## config.mk

```make
export PLATFORM = asap7
export DESIGN_NAME = video_capture_front_flat
export DESIGN_NICKNAME = d
export VERILOG_FILES = /design/src/rtl/video_capture_pkg.sv /design/src/rtl/video_capture_front_if.sv /design/src/rtl/video_capture_front_sync_edge.sv /design/src/rtl/video_capture_front.sv /design/src/flat_wrapper.sv
export SDC_FILE = /design/constraint.sdc
export NUM_CORES = 1
export LEC_CHECK = 0
export BUFFER_PORTS_ARGS = -buffer_cell BUFx2_ASAP7_75t_R
export CAP_MARGIN = 20
export CORE_MARGIN = 2
export CORE_UTILIZATION = 67
export CORNER = TC
export DETAILED_ROUTE_END_ITERATION = 12
export GPL_TIMING_DRIVEN = 0
export HOLD_SLACK_MARGIN = 8.0
export PLACE_DENSITY = 0.87
export SLEW_MARGIN = 10
export SYNTH_ARGS = -nofsm -noshare
export SYNTH_HDL_FRONTEND = slang
export SYNTH_SLANG_ARGS = --single-unit
```

## constraint.sdc

```tcl
# times in ps, capacitances in fF
create_clock -name clock -period 1117 [get_ports clock]
set_clock_uncertainty 5 [all_clocks]
set_input_delay 223.4 -clock clock [delete_from_list [all_inputs] [get_ports clock]]
set_output_delay 223.4 -clock clock [all_outputs]
set_load 10 [all_outputs]
```

## src/rtl/video_capture_pkg.sv

```systemverilog
// Shared types and constants for the video capture front end.
package video_capture_pkg;

  localparam int ADDR_W = 16;
  localparam int RGB_W  = 3;
  localparam int RGB_R  = 0;
  localparam int RGB_G  = 1;
  localparam int RGB_B  = 2;

  typedef enum logic [1:0] {
    H_WAIT,
    H_PORCH,
    H_ACTIVE,
    H_DONE
  } hstate_e;

  typedef enum logic [2:0] {
    V_WAIT,
    V_SYNC,
    V_PORCH,
    V_ACTIVE,
    V_DONE
  } vstate_e;

  // Capture RAM address layout: column in the high byte, row in the low byte.
  function automatic logic [ADDR_W-1:0] pack_addr(input logic [7:0] col, input logic [7:0] row);
    return {col, row};
  endfunction

endpackage

```

## src/rtl/video_capture_front_if.sv

```systemverilog
// Write port towards the capture RAM.
interface video_capture_front_if;
  import video_capture_pkg::*;

  logic              wr_en;
  logic [ADDR_W-1:0] wr_addr;
  logic [RGB_W-1:0]  wr_data;

  modport master (output wr_en, wr_addr, wr_data);
  modport slave  (input  wr_en, wr_addr, wr_data);
endinterface

```

## src/rtl/video_capture_front_sync_edge.sv

```systemverilog
// Two-flop synchroniser with a third flop for rise/fall detection.
module sync_edge #(
  parameter logic RESET_VAL = 1'b0
) (
  input  logic clock,
  input  logic reset,
  input  logic d,
  output logic rise,
  output logic fall
);
  logic s1_q, s1_d;
  logic s2_q, s2_d;
  logic s3_q, s3_d;

  always_comb begin
    s1_d = d;
    s2_d = s1_q;
    s3_d = s2_q;
  end

  always_ff @(posedge clock or posedge reset) begin
    if (reset) begin
      s1_q <= RESET_VAL;
      s2_q <= RESET_VAL;
      s3_q <= RESET_VAL;
    end else begin
      s1_q <= s1_d;
      s2_q <= s2_d;
      s3_q <= s3_d;
    end
  end

  assign rise = s2_q & ~s3_q;
  assign fall = ~s2_q & s3_q;
endmodule

```

## src/rtl/video_capture_front.sv

```systemverilog
// Synchronises external video syncs/pixels, tracks line/pixel position and
// issues capture-RAM writes for the active window, plus line-period lock.
module video_capture_front
  import video_capture_pkg::*;
#(
  parameter int SAMPLE_DIV = 2,
  parameter int H_BP       = 48,
  parameter int V_BP       = 33,
  parameter int CAP_W      = 256,
  parameter int CAP_H      = 256,
  parameter int LOCK_LINES = 16,
  parameter int LOCK_TOL   = 4
) (
  input  logic                  clock,
  input  logic                  reset,
  input  logic                  enable,
  input  logic                  in_hsync,
  input  logic                  in_vsync,
  input  logic [RGB_W-1:0]      in_rgb,
  video_capture_front_if.master wr_bus,
  output logic                  frame_start,
  output logic                  locked,
  output logic                  err_short
);
  localparam int DIV_W   = (SAMPLE_DIV > 1) ? $clog2(SAMPLE_DIV) : 1;
  localparam int MATCH_W = $clog2(LOCK_LINES + 1);

  logic hs_rise, hs_fall, vs_rise, vs_fall;
  logic [RGB_W-1:0] rgb_sync;

  // Syncs idle high, so their flops reset high to avoid a false edge at release.
  sync_edge #(.RESET_VAL(1'b1)) u_hsync (
    .clock(clock), .reset(reset), .d(in_hsync), .rise(hs_rise), .fall(hs_fall)
  );
  sync_edge #(.RESET_VAL(1'b1)) u_vsync (
    .clock(clock), .reset(reset), .d(in_vsync), .rise(vs_rise), .fall(vs_fall)
  );

  generate
    for (genvar gi = 0; gi < RGB_W; gi++) begin : g_rgb_sync
      logic meta_q, meta_d, sync_q, sync_d;
      always_comb begin
        meta_d = in_rgb[gi];
        sync_d = meta_q;
      end
      always_ff @(posedge clock or posedge reset) begin
        if (reset) begin
          meta_q <= 1'b0;
          sync_q <= 1'b0;
        end else begin
          meta_q <= meta_d;
          sync_q <= sync_d;
        end
      end
      assign rgb_sync[gi] = sync_q;
    end
  endgenerate

  hstate_e           hstate_q, hstate_d;
  vstate_e           vstate_q, vstate_d;
  logic [DIV_W-1:0]  div_q, div_d;
  logic [15:0]       hcnt_q, hcnt_d;
  logic [15:0]       vcnt_q, vcnt_d;
  logic [7:0]        col_q, col_d;
  logic [7:0]        row_q, row_d;
  logic              frame_en_q, frame_en_d;
  logic              wr_en_q, wr_en_d;
  logic [ADDR_W-1:0] wr_addr_q, wr_addr_d;
  logic [RGB_W-1:0]  wr_data_q, wr_data_d;
  logic              frame_start_q, frame_start_d;
  logic              err_short_q, err_short_d;
  logic [15:0]       per_q, per_d;
  logic [15:0]       prev_q, prev_d;
  logic [MATCH_W-1:0] match_q, match_d;

  logic        tick, last_px, h_exit, wr_fire, per_sat;
  logic [15:0] per_diff;

  always_comb begin
    tick    = (div_q == DIV_W'(SAMPLE_DIV - 1)) && !hs_rise;
    div_d   = (hs_rise || tick) ? '0 : div_q + DIV_W'(1);
    last_px = (col_q == 8'(CAP_W - 1));
    // A sync fall on the final tick still counts as a completed line.
    h_exit  = (hstate_q == H_ACTIVE) && ((tick && last_px) || hs_fall);
    wr_fire = tick && (hstate_q == H_ACTIVE) && (vstate_q == V_ACTIVE)
              && frame_en_q && !vs_fall;
  end

  always_comb begin
    hstate_d = hstate_q;
    hcnt_d   = hcnt_q;
    col_d    = col_q;
    case (hstate_q)
      H_WAIT: begin
        if (hs_rise) begin
          hcnt_d   = '0;
          col_d    = '0;
          hstate_d = (H_BP == 0) ? H_ACTIVE : H_PORCH;
        end
      end
      H_PORCH: begin
        if (tick) begin
          if (hcnt_q == 16'(H_BP - 1)) begin
            hstate_d = H_ACTIVE;
            col_d    = '0;
          end else begin
            hcnt_d = hcnt_q + 16'd1;
          end
        end
      end
      H_ACTIVE: begin
        if (tick) begin
          col_d = col_q + 8'd1;
          if (last_px) hstate_d = H_DONE;
        end
      end
      default: ;
    endcase
    if (hs_fall) hstate_d = H_WAIT;
    err_short_d = hs_fall && (hstate_q == H_ACTIVE) && !(tick && last_px);
  end

  always_comb begin
    vstate_d      = vstate_q;
    vcnt_d        = vcnt_q;
    row_d         = row_q;
    frame_en_d    = frame_en_q;
    frame_start_d = 1'b0;
    case (vstate_q)
      V_WAIT: ;
      V_SYNC: begin
        if (vs_rise) begin
          vcnt_d   = '0;
          vstate_d = (V_BP == 0) ? V_ACTIVE : V_PORCH;
        end
      end
      V_PORCH: begin
        if (hs_rise) begin
          if (vcnt_q == 16'(V_BP - 1)) vstate_d = V_ACTIVE;
          else                         vcnt_d   = vcnt_q + 16'd1;
        end
      end
      V_ACTIVE: begin
        if (h_exit) begin
          row_d = row_q + 8'd1;
          if (row_q == 8'(CAP_H - 1)) vstate_d = V_DONE;
        end
      end
      V_DONE:  vstate_d = V_WAIT;
      default: vstate_d = V_WAIT;
    endcase
    if (vs_fall) begin
      frame_start_d = 1'b1;
      frame_en_d    = enable;
      row_d         = '0;
      vstate_d      = V_SYNC;
    end
  end

  always_comb begin
    per_sat  = (per_q == 16'hFFFF);
    per_d    = per_sat ? per_q : per_q + 16'd1;
    prev_d   = prev_q;
    match_d  = match_q;
    per_diff = (per_q >= prev_q) ? (per_q - prev_q) : (prev_q - per_q);
    if (hs_fall) begin
      per_d  = 16'd1;
      prev_d = per_q;
      if (per_diff <= 16'(LOCK_TOL)) begin
        if (match_q != MATCH_W'(LOCK_LINES)) match_d = match_q + MATCH_W'(1);
      end else begin
        match_d = '0;
      end
    end else if (per_sat) begin
      match_d = '0;
    end
  end

  always_comb begin
    wr_en_d   = wr_fire;
    wr_addr_d = wr_fire ? pack_addr(col_q, row_q) : wr_addr_q;
    wr_data_d = wr_fire ? rgb_sync : wr_data_q;
  end

  always_ff @(posedge clock or posedge reset) begin
    if (reset) begin
      hstate_q      <= H_WAIT;
      vstate_q      <= V_WAIT;
      div_q         <= '0;
      hcnt_q        <= '0;
      vcnt_q        <= '0;
      col_q         <= '0;
      row_q         <= '0;
      frame_en_q    <= 1'b0;
      wr_en_q       <= 1'b0;
      wr_addr_q     <= '0;
      wr_data_q     <= '0;
      frame_start_q <= 1'b0;
      err_short_q   <= 1'b0;
      per_q         <= '0;
      prev_q        <= '0;
      match_q       <= '0;
    end else begin
      hstate_q      <= hstate_d;
      vstate_q      <= vstate_d;
      div_q         <= div_d;
      hcnt_q        <= hcnt_d;
      vcnt_q        <= vcnt_d;
      col_q         <= col_d;
      row_q         <= row_d;
      frame_en_q    <= frame_en_d;
      wr_en_q       <= wr_en_d;
      wr_addr_q     <= wr_addr_d;
      wr_data_q     <= wr_data_d;
      frame_start_q <= frame_start_d;
      err_short_q   <= err_short_d;
      per_q         <= per_d;
      prev_q        <= prev_d;
      match_q       <= match_d;
    end
  end

  assign wr_bus.wr_en   = wr_en_q;
  assign wr_bus.wr_addr = wr_addr_q;
  assign wr_bus.wr_data = wr_data_q;
  assign frame_start    = frame_start_q;
  assign err_short      = err_short_q;
  // Saturation drops lock in the same cycle it is reached.
  assign locked         = (match_q == MATCH_W'(LOCK_LINES)) && !per_sat;
endmodule

```

## src/flat_wrapper.sv

```systemverilog
// flat-port wrapper written by rule: the top's interface ports become plain ports
module video_capture_front_flat import video_capture_pkg::*;
#(
  parameter int SAMPLE_DIV = 2,
  parameter int H_BP       = 48,
  parameter int V_BP       = 33,
  parameter int CAP_W      = 256,
  parameter int CAP_H      = 256,
  parameter int LOCK_LINES = 16,
  parameter int LOCK_TOL   = 4
)
  (clock, reset, enable, in_hsync, in_vsync, in_rgb, frame_start, locked, err_short, wr_bus_wr_en, wr_bus_wr_addr, wr_bus_wr_data);
  video_capture_front_if wr_bus_i ();
  input  logic clock;
  input  logic reset;
  input  logic enable;
  input  logic in_hsync;
  input  logic in_vsync;
  input  logic [RGB_W-1:0] in_rgb;
  output logic frame_start;
  output logic locked;
  output logic err_short;
  output wire logic [$bits(wr_bus_i.wr_en)-1:0] wr_bus_wr_en;
  output wire logic [$bits(wr_bus_i.wr_addr)-1:0] wr_bus_wr_addr;
  output wire logic [$bits(wr_bus_i.wr_data)-1:0] wr_bus_wr_data;
  assign wr_bus_wr_en = wr_bus_i.wr_en;
  assign wr_bus_wr_addr = wr_bus_i.wr_addr;
  assign wr_bus_wr_data = wr_bus_i.wr_data;
  video_capture_front #(.SAMPLE_DIV(SAMPLE_DIV), .H_BP(H_BP), .V_BP(V_BP), .CAP_W(CAP_W), .CAP_H(CAP_H), .LOCK_LINES(LOCK_LINES), .LOCK_TOL(LOCK_TOL)) u_core (.clock(clock), .reset(reset), .enable(enable), .in_hsync(in_hsync), .in_vsync(in_vsync), .in_rgb(in_rgb), .wr_bus(wr_bus_i), .frame_start(frame_start), .locked(locked), .err_short(err_short));
endmodule
```

==> results.py, run 1 <==
metrics = {
    "die": {
        "die-area_sq_um": 285,
        "start_util_pct": 68.4,
        "die_w_microns": 16.9,
        "die_h_microns": 16.9,
        "rows": 47,
        "coreArea_sq_um": 162,
        "io_pins": 31,
    },
    "clock_tree": {
        "clkLatencyLatePin_ps": 83,
        "ctsResizeCount": 0,
        "tritoncts": "done",
        "post-cts-setup-buffers": 0,
        "clock_sinks": 126,
        "clock-root-buffer": "BUFx4",
        "numCtsBuffers": 17,
        "cts_hold_buf": 0,
        "clk_pin_slew_ps": 14,
        "cts.htree.levels": 4,
        "clk_path_buf_depth": 2,
    },
    "synth": {
        "yosysUniqueCellTypes": 37,
        "syn_area_sq_um": 111,
        "synth_xor_area_share_pct": 6.21,
        "synth_compound_area_share_pct": 17.5,
        "yosys.area.top_type": "DFFASRHQNx1",
        "ys_seq_elements": 126,
        "yosys.area_share.simple_pct": 26.3,
        "synth_comb_area_leader": "simple AND/OR/NAND/NOR gates",
        "synth.yosys.seq_area_share_pct": 43.0,
        "postSynthCellCount": 789,
        "yosysWarnings": 1,
        "syn-mean-instance-area_sq_um": 0.141,
        "synth_area_leaders": "DFFASRHQNx1 43%, NAND2x1 7.0%, OA21x2 4.9%",
        "synth-adder-area-share_pct": 1.65,
        "yosysTopAreaCellShare_pct": 43.0,
    },
    "global_routing": {
        "grt_pass1_wl_microns": 3370,
        "grt_max_degree": 46,
        "track_usage_pct": 8.77,
        "overflow": 0,
        "grt_pass1_vias": 7291,
    },
    "layout": {
        "fill_cells": 748,
        "antennaDiodeCount": 0,
        "finish.utilization_pct": 78.5,
        "mostFrequentLayoutCells": "126 x DFFASRHQNx1, 126 x TIEHIx1, 89 x NAND2x1, 85 x INVx1, 57 x OR3x1",
        "final_nets": 973,
        "seq_area_sq_um": 47.8,
        "multi_input_area_sq_um": 57.4,
        "synthToLayoutAreaGrowth_pct": 14.9,
        "drive_gt1_share_pct": 29.4,
    },
    "pwr": {
        "p_leak_uw": 0.0939,
        "power.density_nw_per_um2": 3500,
        "peakVddDrop_mv": 1.61,
    },
    "detailed_routing": {
        "ant_nets": 0,
        "viasPerCell": 7.32,
        "dr.pass1.iters": 4,
        "drc": 0,
        "drt_wl_total_microns": 2040,
        "drtIter0Drc": 154,
        "routedWlPerCell_microns": 1.91,
        "num_vias": 7851,
    },
    "setup_path": {
        "critPathKind": "reg -> out",
        "crit_path_start_kind": "flip-flop",
        "worst-r2r-setup-slack_ps": 571,
        "crit_arrival_ps": 402,
        "timing.critical_path.to_type": "output pin",
        "reg2reg_depth": 11,
        "reg2reg_from": "u_core.u_hsync.s2_q",
        "worstPathMaxFanout": 9,
        "rr_endpoint": "u_core.hcnt_q[15]",
        "worstPathRequired_ps": 889,
    },
    "min_path": {
        "whs_endpoint": "u_core.u_hsync.s2_q",
        "min_path_cells": 1,
        "hp-class": "reg -> reg",
        "min_from": "u_core.u_hsync.s1_q",
    },
    "timing": {
        "fmax_mhz": 1590,
        "period_share_pct": 56.4,
        "relSlewSlack_pct": 61.7,
        "worst_slew_pin_slew_ps": 123,
        "final_max_slew_viol_count": 0,
        "rsz0062_at_grt": "no",
        "fin_tns_setup_ps": 0,
        "fin_hold_ws_ps": 38.8,
        "setup_viol": 0,
        "finalCriticalPeriod_ps": 630,
        "hold_viol_final": 0,
    },
    "place": {
        "hpwl_microns": 1530,
        "place_congestion": 0.603,
        "io_buffers": 30,
    },
    "run": {
        "max_cap_viol_count": 0,
    },
    "status": {
        "outcome": "finished clean",
    },
}
[kinds of logic (layout without fill, tap and decap cells)]
group                      count (synthesis)  in the layout
xor gates and xnor gates                  43             43
adders and majority gates                 14             14
and+or+nand+nor                          320            320
buffers and inverters                    114            178
DFF                                      126            126
AOI/OAI and AO/OA                        171            171
other                                      1            126
[layout make-up]
class | count | area share (%)
Tie cell | 126 | 4.32
Sequential cell | 126 | 37.4
Clock inverter | 10 | 0.914
Tap cell | 94 | 2.15
Clock buffer | 22 | 3.25
Buffer | 28 | 1.65
Inverter | 86 | 2.98
Timing Repair Buffer | 32 | 2.31
Multi-Input combinational cell | 548 | 45.0
[synthesized netlist by cell type (all sizes together)]
| cell | instances |
|---|---|
| OA31 | 1 |
| OR4 | 30 |
| TIEHI | 1 |
| NAND3 | 1 |
| AOI211 | 3 |
| AND3 | 42 |
| AO221 | 6 |
| AO21 | 31 |
| OAI21 | 30 |
| MAJ | 14 |
| AO22 | 8 |
| OR3 | 57 |
| AOI22 | 2 |
| AND5 | 2 |
| AO32 | 3 |
| XNOR2 | 27 |
| AOI21 | 10 |
| NAND2 | 89 |
| NOR3 | 3 |
| OAI22 | 2 |
| XOR2 | 16 |
| AND2 | 48 |
| NOR2 | 14 |
| OA211 | 17 |
| AO31 | 1 |
| OA21 | 53 |
| AND4 | 12 |
| BUF | 28 |
| AO211 | 1 |
| AOI221 | 3 |
| OR2 | 16 |
| INV | 86 |
| DFFASRHQN | 126 |
| OR5 | 6 |
[where the power goes]
part	internal [uW]	switching [uW]
Combinational	74.1	104
Clock	80.1	57.6
Sequential	117	14.6
Total	271	176
[critical path, cell delays in order, from the launching register on]
cell and delay, ps:
DFFASRHQNx1 56, BUFx3 32, OR4x1 54, OR4x1 56
OR3x1 46, OA211x2 37, BUFx2 36
[how the worst max path moves through the flow]
stage	from	endpoint	slack (ps)	cells past startpoint
after floorplan	reset	u_core.u_hsync.s1_q	400	1
after CTS	u_core.per_q[3]	locked	484	6
final	u_core.per_q[3]	locked	487	6
after global routing	u_core.per_q[3]	locked	473	6
after detailed placement	u_core.per_q[3]	locked	573	6
after global placement	reset	u_core.u_hsync.s2_q	271	2
[sequential cells by signal (all words and copies together) (netlist names), 2 cells and up]
| name | count |
|---|---|
| u_core.vcnt_q | 16 |
| u_core.row_q | 8 |
| u_core.g_rgb_sync.meta_q | 3 |
| u_core.wr_bus.wr_addr | 16 |
| u_core.g_rgb_sync.sync_q | 3 |
| u_core.match_q | 5 |
| u_core.per_q | 16 |
| u_core.wr_bus.wr_data | 3 |
| u_core.hcnt_q | 16 |
| u_core.vstate_q | 3 |
| u_core.col_q | 8 |
| u_core.hstate_q | 2 |
| u_core.prev_q | 16 |
[metrics by stage]
stage	area, sq um	cells	total power, uW	setup slack [ps]
global placement	121	1038	305	271
detailed placement	122	1040	309	573
finish	128	1072	447	487
global route	128	1072	460	473
CTS	128	1072	447	484
floorplan	117	914	286	400
[per-layer routing]
metal	global-route usage, %	up-vias	wire [microns]
M3	20.0	522	1140
M6	0	0	0
M4	2.02	56	183
M7	0	-	0
M1	-	2944	-
M5	1.99	2	52
M2	18.3	4327	665
No activity file was read; power rests on OpenSTA's default activity.
==> inputs of run 2 (changes only) <==
--- a/config.mk
+++ b/config.mk
@@ -8,12 +8,12 @@
 export BUFFER_PORTS_ARGS = -buffer_cell BUFx2_ASAP7_75t_R
 export CAP_MARGIN = 20
 export CORE_MARGIN = 2
-export CORE_UTILIZATION = 67
+export CORE_UTILIZATION = 56
 export CORNER = TC
 export DETAILED_ROUTE_END_ITERATION = 12
 export GPL_TIMING_DRIVEN = 0
 export HOLD_SLACK_MARGIN = 8.0
-export PLACE_DENSITY = 0.87
+export PLACE_DENSITY = 0.78
 export SLEW_MARGIN = 10
 export SYNTH_ARGS = -nofsm -noshare
 export SYNTH_HDL_FRONTEND = slang
==> constraint.sdc (replaced) <==
# times in ps, capacitances in fF
create_clock -name clock -period 530 [get_ports clock]
set_clock_uncertainty 5 [all_clocks]
set_input_delay 106 -clock clock [delete_from_list [all_inputs] [get_ports clock]]
set_output_delay 106 -clock clock [all_outputs]
set_load 10 [all_outputs]
==> run 2 against run 1 <==
  * Count of clock-buffer cells in the layout decreased by 5
  * Global-route usage decreased by 1.3 points
  * Sequential share of layout area decreased by 0.66 points
  * Cell count increased by 1.2%
  * Largest cell class unchanged
  * Non-clock buffer count increased by 5
  * Wire length decreased by 3.0%
  * Core utilization decreased by 11 points
==> results.py, run 2 (same netlist as run 1, synthesis figures left out) <==
metrics = {
    "setup_path": {
        "worstPathCellList": "BUFx2, XNOR2x2, AND2x2, AND3x1, NOR3x1, AO21x1, AND2x4, OR4x1, AND4x1, OR5x2, OR5x1, OAI21x1",
        "crit_arrival_ps": 578,
        "crit_slowest_cell": "OR5x2",
        "slowest_delay_ps": 68,
        "worstPathRequired_ps": 588,
        "worstPathMaxFanout": 9,
        "crit_path_start_kind": "flip-flop",
        "critPathKind": "reg -> reg",
        "timing.critical_path.to_type": "flip-flop",
    },
    "die": {
        "start_util_pct": 57.7,
        "die_w_microns": 18.1,
        "io_pins": 31,
        "rows": 51,
        "die-area_sq_um": 327,
        "coreArea_sq_um": 193,
        "die_h_microns": 18.1,
    },
    "layout": {
        "multi_input_area_sq_um": 57.6,
        "drive_gt1_share_pct": 30.3,
        "final_nets": 978,
        "synthToLayoutAreaGrowth_pct": 16.9,
        "seq_area_sq_um": 47.8,
        "mostFrequentLayoutCells": "126 x DFFASRHQNx1, 126 x TIEHIx1, 88 x NAND2x1, 84 x INVx1, 56 x OR3x1",
        "finish.utilization_pct": 67.4,
        "antennaDiodeCount": 0,
        "fill_cells": 1008,
    },
    "clock_tree": {
        "cts.htree.levels": 4,
        "clkLatencyLatePin_ps": 86,
        "tritoncts": "done",
        "clk_path_buf_depth": 2,
        "clock_sinks": 126,
        "clock-root-buffer": "BUFx4",
        "numCtsBuffers": 17,
        "clk_pin_slew_ps": 17,
        "cts_hold_buf": 0,
    },
    "detailed_routing": {
        "dr.pass1.iters": 4,
        "num_vias": 7721,
        "drtIter0Drc": 242,
        "routedWlPerCell_microns": 1.83,
        "drt_wl_total_microns": 1980,
        "ant_nets": 0,
        "drc": 0,
        "viasPerCell": 7.12,
    },
    "timing": {
        "period_share_pct": 98.2,
        "hold_viol_final": 0,
        "setup_viol": 0,
        "fin_hold_ws_ps": 15.7,
        "finalCriticalPeriod_ps": 520,
        "worst_slew_pin_slew_ps": 98.4,
        "rsz0062_at_grt": "no",
        "fmax_mhz": 1920,
        "final_max_slew_viol_count": 0,
        "relSlewSlack_pct": 69.2,
    },
    "global_routing": {
        "track_usage_pct": 7.47,
        "overflow": 0,
        "grt_max_degree": 48,
        "grt_pass1_vias": 6934,
        "grt_pass1_wl_microns": 3250,
    },
    "status": {
        "outcome": "finished clean",
    },
    "place": {
        "hpwl_microns": 1460,
        "io_buffers": 30,
        "place_congestion": 0.566,
    },
    "min_path": {
        "hp-class": "in -> reg",
    },
    "pwr": {
        "peakVddDrop_mv": 3.05,
        "p_leak_uw": 0.0955,
        "power.density_nw_per_um2": 7300,
    },
    "run": {
        "max_cap_viol_count": 0,
    },
}
==> run 2: through the flow <==
| step | worst slack, ps | cell area [sq um] | TNS [ps] | instances | power [uW] |
|---|---|---|---|---|---|
| after floorplan | 26.7 | 117 | 0 | 914 | 602 |
| after global placement | -3.47 | 122 | -5.60 | 1046 | 646 |
| after detailed placement | -5.20 | 123 | -9.92 | 1048 | 650 |
| after CTS | 3.68 | 129 | 0 | 1080 | 948 |
| after global routing | 1.31 | 130 | 0 | 1085 | 978 |
| final | 9.64 | 130 | 0 | 1085 | 948 |
==> run 2: worst paths after layout <==
| path | to | slack (ps) | cells after the start | start |
|---|---|---|---|---|
| setup / recovery | u_core.match_q[0] | 10 | 12 | u_core.per_q[7] |
| hold / removal | u_core.u_vsync.s1_q | 16 | 1 | in_vsync |
| setup reg to reg | u_core.match_q[0] | 10 | 12 | u_core.per_q[7] |
| hold reg to reg | u_core.u_hsync.s2_q | 37 | 1 | u_core.u_hsync.s1_q |
| max in group asynchronous | u_core.u_hsync.s2_q | 332 | 4 | reset |
| min in group asynchronous | u_core.hcnt_q[7] | 31 | 2 | reset |
==> run 2: timing repair <==
action,CTS,global route
endpoints found under the setup margin,2,6
resized for setup,1,6
pin swaps,0,4
setup buffers,0,5
==> run 2: metal layers <==
metal	vias up	wire length, microns	track usage [%]
M1	2954	-	-
M2	4324	722	16.5
M3	394	1060	16.0
M4	49	149	2.00
M5	0	51	1.78
M6	0	0	0
M7	-	0	0
==> run 2: where the power goes <==
part / switching, uW / leakage [uW] / internal, uW / total [uW]
registers: 29.6 / 0.0195 / 245 / 275
logic: 215 / 0.0687 / 158 / 373
clock network: 147 / 0.00730 / 152 / 299
total: 391 / 0.0955 / 556 / 948
==> run 2: layout make-up <==
| class | count | share of cell area (%) |
|---|---|---|
| sequential | 126 | 36.8 |
| buffer | 28 | 1.62 |
| inverter | 86 | 2.95 |
| tie | 126 | 4.24 |
| clock buffer | 17 | 2.59 |
| clock inverter | 15 | 2.46 |
| timing repair buffer | 37 | 2.70 |
| tap | 102 | 2.29 |
| multi-input combinational | 548 | 44.4 |
==> run 2: worst max-delay path: cells and delay by family, from the launching register on <==
| family | cells | cell delay (ps) |
|---|---|---|
| compound gates | 2 | 52 |
| xor+xnor | 1 | 42 |
| buf+inv | 1 | 34 |
| flops | 1 | 55 |
| simple gates | 8 | 308 |
==> inputs of run 3 (changes only) <==
--- a/config.mk
+++ b/config.mk
@@ -13,7 +13,7 @@
 export DETAILED_ROUTE_END_ITERATION = 12
 export GPL_TIMING_DRIVEN = 0
 export HOLD_SLACK_MARGIN = 8.0
-export PLACE_DENSITY = 0.78
+export PLACE_DENSITY = 0.75
 export SLEW_MARGIN = 10
 export SYNTH_ARGS = -nofsm -noshare
 export SYNTH_HDL_FRONTEND = slang
==> run 3 against run 2 <==
  * Worst setup slack better by 2.2 ps
  * Non-clock buffer count down 1
  * Register-to-register slack better by 2 ps
  * Maximum frequency up 0.42%
  * Count of clock-buffer cells in the layout up 2
  * Critical path depth unchanged
  * Highest routed layer unchanged
==> results.py, run 3 (same netlist as run 1, synthesis figures left out) <==
metrics = {
    "global_routing": {
        "grt.busiest_layer": "M2",
        "gr-usage-m3_pct": 16.1,
        "grtUsagem2_pct": 16.9,
        "use_m4_pct": 1.83,
        "grt_pass1_wl_microns": 3280,
        "overflow": 0,
        "track_usage_pct": 7.51,
        "grt_pass1_vias": 6989,
        "grt_max_degree": 49,
    },
    "detailed_routing": {
        "wl_m3_microns": 1070,
        "viasPerCell": 7.09,
        "drtIter0Drc": 179,
        "dr.pass1.iters": 4,
        "drt_wl_total_microns": 2000,
        "ant_nets": 0,
        "num_vias": 7690,
        "routedWlPerCell_microns": 1.84,
        "dr_wl_m4_microns": 138,
        "drc": 0,
        "wl_m2_microns": 758,
    },
    "layout": {
        "drive_gt1_share_pct": 30.4,
        "finish.utilization_pct": 66.8,
        "final_nets": 977,
        "mostFrequentLayoutCells": "126 x DFFASRHQNx1, 126 x TIEHIx1, 88 x NAND2x1, 84 x INVx1",
        "antennaDiodeCount": 0,
        "synthToLayoutAreaGrowth_pct": 15.8,
    },
    "setup_path": {
        "crit_path_start_kind": "flip-flop",
        "timing.critical_path.to_type": "flip-flop",
        "crit_slowest_cell": "OR5x1",
        "slowest_delay_ps": 58,
        "worstPathRequired_ps": 589,
        "crit_arrival_ps": 577,
        "worstPathCellList": "BUFx3, AND4x1, AND5x1, AO21x1, AO22x2, OR5x1, OR5x1, OR4x1, OR4x1, OR3x1, XOR2x2, AND2x4",
        "worst-r2r-setup-slack_ps": 12,
        "worstPathMaxFanout": 7,
        "reg2reg_depth": 12,
        "critPathKind": "reg -> reg",
    },
    "place": {
        "hpwl_microns": 1490,
        "io_buffers": 30,
        "place_congestion": 0.563,
    },
    "clock_tree": {
        "clock-root-buffer": "BUFx4",
        "tritoncts": "done",
        "clk_path_buf_depth": 2,
        "clk_pin_slew_ps": 16,
        "clock_sinks": 126,
        "clkLatencyLatePin_ps": 87,
        "numCtsBuffers": 17,
        "cts.htree.levels": 4,
    },
    "die": {
        "io_pins": 31,
        "start_util_pct": 57.7,
        "die_w_microns": 18.1,
        "die-area_sq_um": 327,
        "coreArea_sq_um": 193,
        "rows": 51,
        "die_h_microns": 18.1,
    },
    "timing": {
        "hold_viol_final": 0,
        "fmax_mhz": 1930,
        "worst_slew_pin_slew_ps": 104,
        "relSlewSlack_pct": 67.6,
        "fin_hold_ws_ps": 16.3,
        "rsz0062_at_grt": "yes",
        "setup_viol": 0,
        "period_share_pct": 97.8,
        "finalCriticalPeriod_ps": 518,
        "final_max_slew_viol_count": 0,
        "fin_tns_setup_ps": 0,
    },
    "pwr": {
        "peakVddDrop_mv": 2.49,
        "p_leak_uw": 0.0951,
        "power.density_nw_per_um2": 7300,
    },
    "min_path": {
        "hp-class": "in -> reg",
        "min_path_cells": 1,
    },
    "run": {
        "max_cap_viol_count": 0,
    },
    "status": {
        "outcome": "finished clean",
    },
}
[run 3: layout make-up]
class,count,area (sq um)
Clock buffer,19,3.65
Sequential cell,126,47.8
Inverter,86,3.83
Tap cell,102,2.97
Tie cell,126,5.51
Timing Repair Buffer,36,3.41
Multi-Input combinational cell,548,57.6
Clock inverter,13,1.72
Fill cell,1046,64.0
Buffer,28,2.10
[run 3: stage by stage]
stage          worst slack [ps]  power, uW  area (sq um)  std cells
2_1_floorplan              26.7        602           117        914
3_3_place_gp              -1.86        646           122       1046
3_5_place_dp              -8.18        651           123       1048
4_1_cts                   0.608        938           128       1080
5_1_grt                  -0.752        968           129       1084
6_report                   11.8        939           129       1084
[run 3: where the power goes]
| part | internal (uW) | leakage [uW] | total, uW | switching (uW) |
|---|---|---|---|---|
| Sequential | 246 | 0.0195 | 276 | 29.9 |
| Combinational | 159 | 0.0687 | 376 | 217 |
| Clock | 156 | 0.00700 | 288 | 132 |
| Total | 560 | 0.0951 | 939 | 378 |
[run 3: what timing repair did]
item	4_1_cts	5_1_grt
resized for setup	1	8
setup buffers	0	4
cloned	0	0
setup endpoints to repair	2	5
hold buffers	0	0
endpoints found under the hold margin	0	0
pin swaps	0	5
[run 3: worst max-delay path, delay by kind of cell, from the launching register on]
kind	cells	cell delay, ps
buf+inv	1	29
compound gates	2	57
xor+xnor	1	36
simple gates	8	310
flops	1	57
[run 3: worst paths after layout]
kind | from | to
setup / recovery | u_core.vcnt_q[0] | u_core.vcnt_q[15]
setup reg to reg | u_core.vcnt_q[0] | u_core.vcnt_q[15]
hold reg to reg | u_core.u_hsync.s1_q | u_core.u_hsync.s2_q
max in group asynchronous | reset | u_core.u_hsync.s2_q
min in group asynchronous | reset | u_core.vcnt_q[12]
hold / removal | in_vsync | u_core.u_vsync.s1_q
[run 3: layer usage]
layer	up-vias	part of all wire, %
M1	2952	-
M2	4333	38
M3	361	53
M4	44	6.9
M5	0	1.8
M6	0	0
M7	-	0
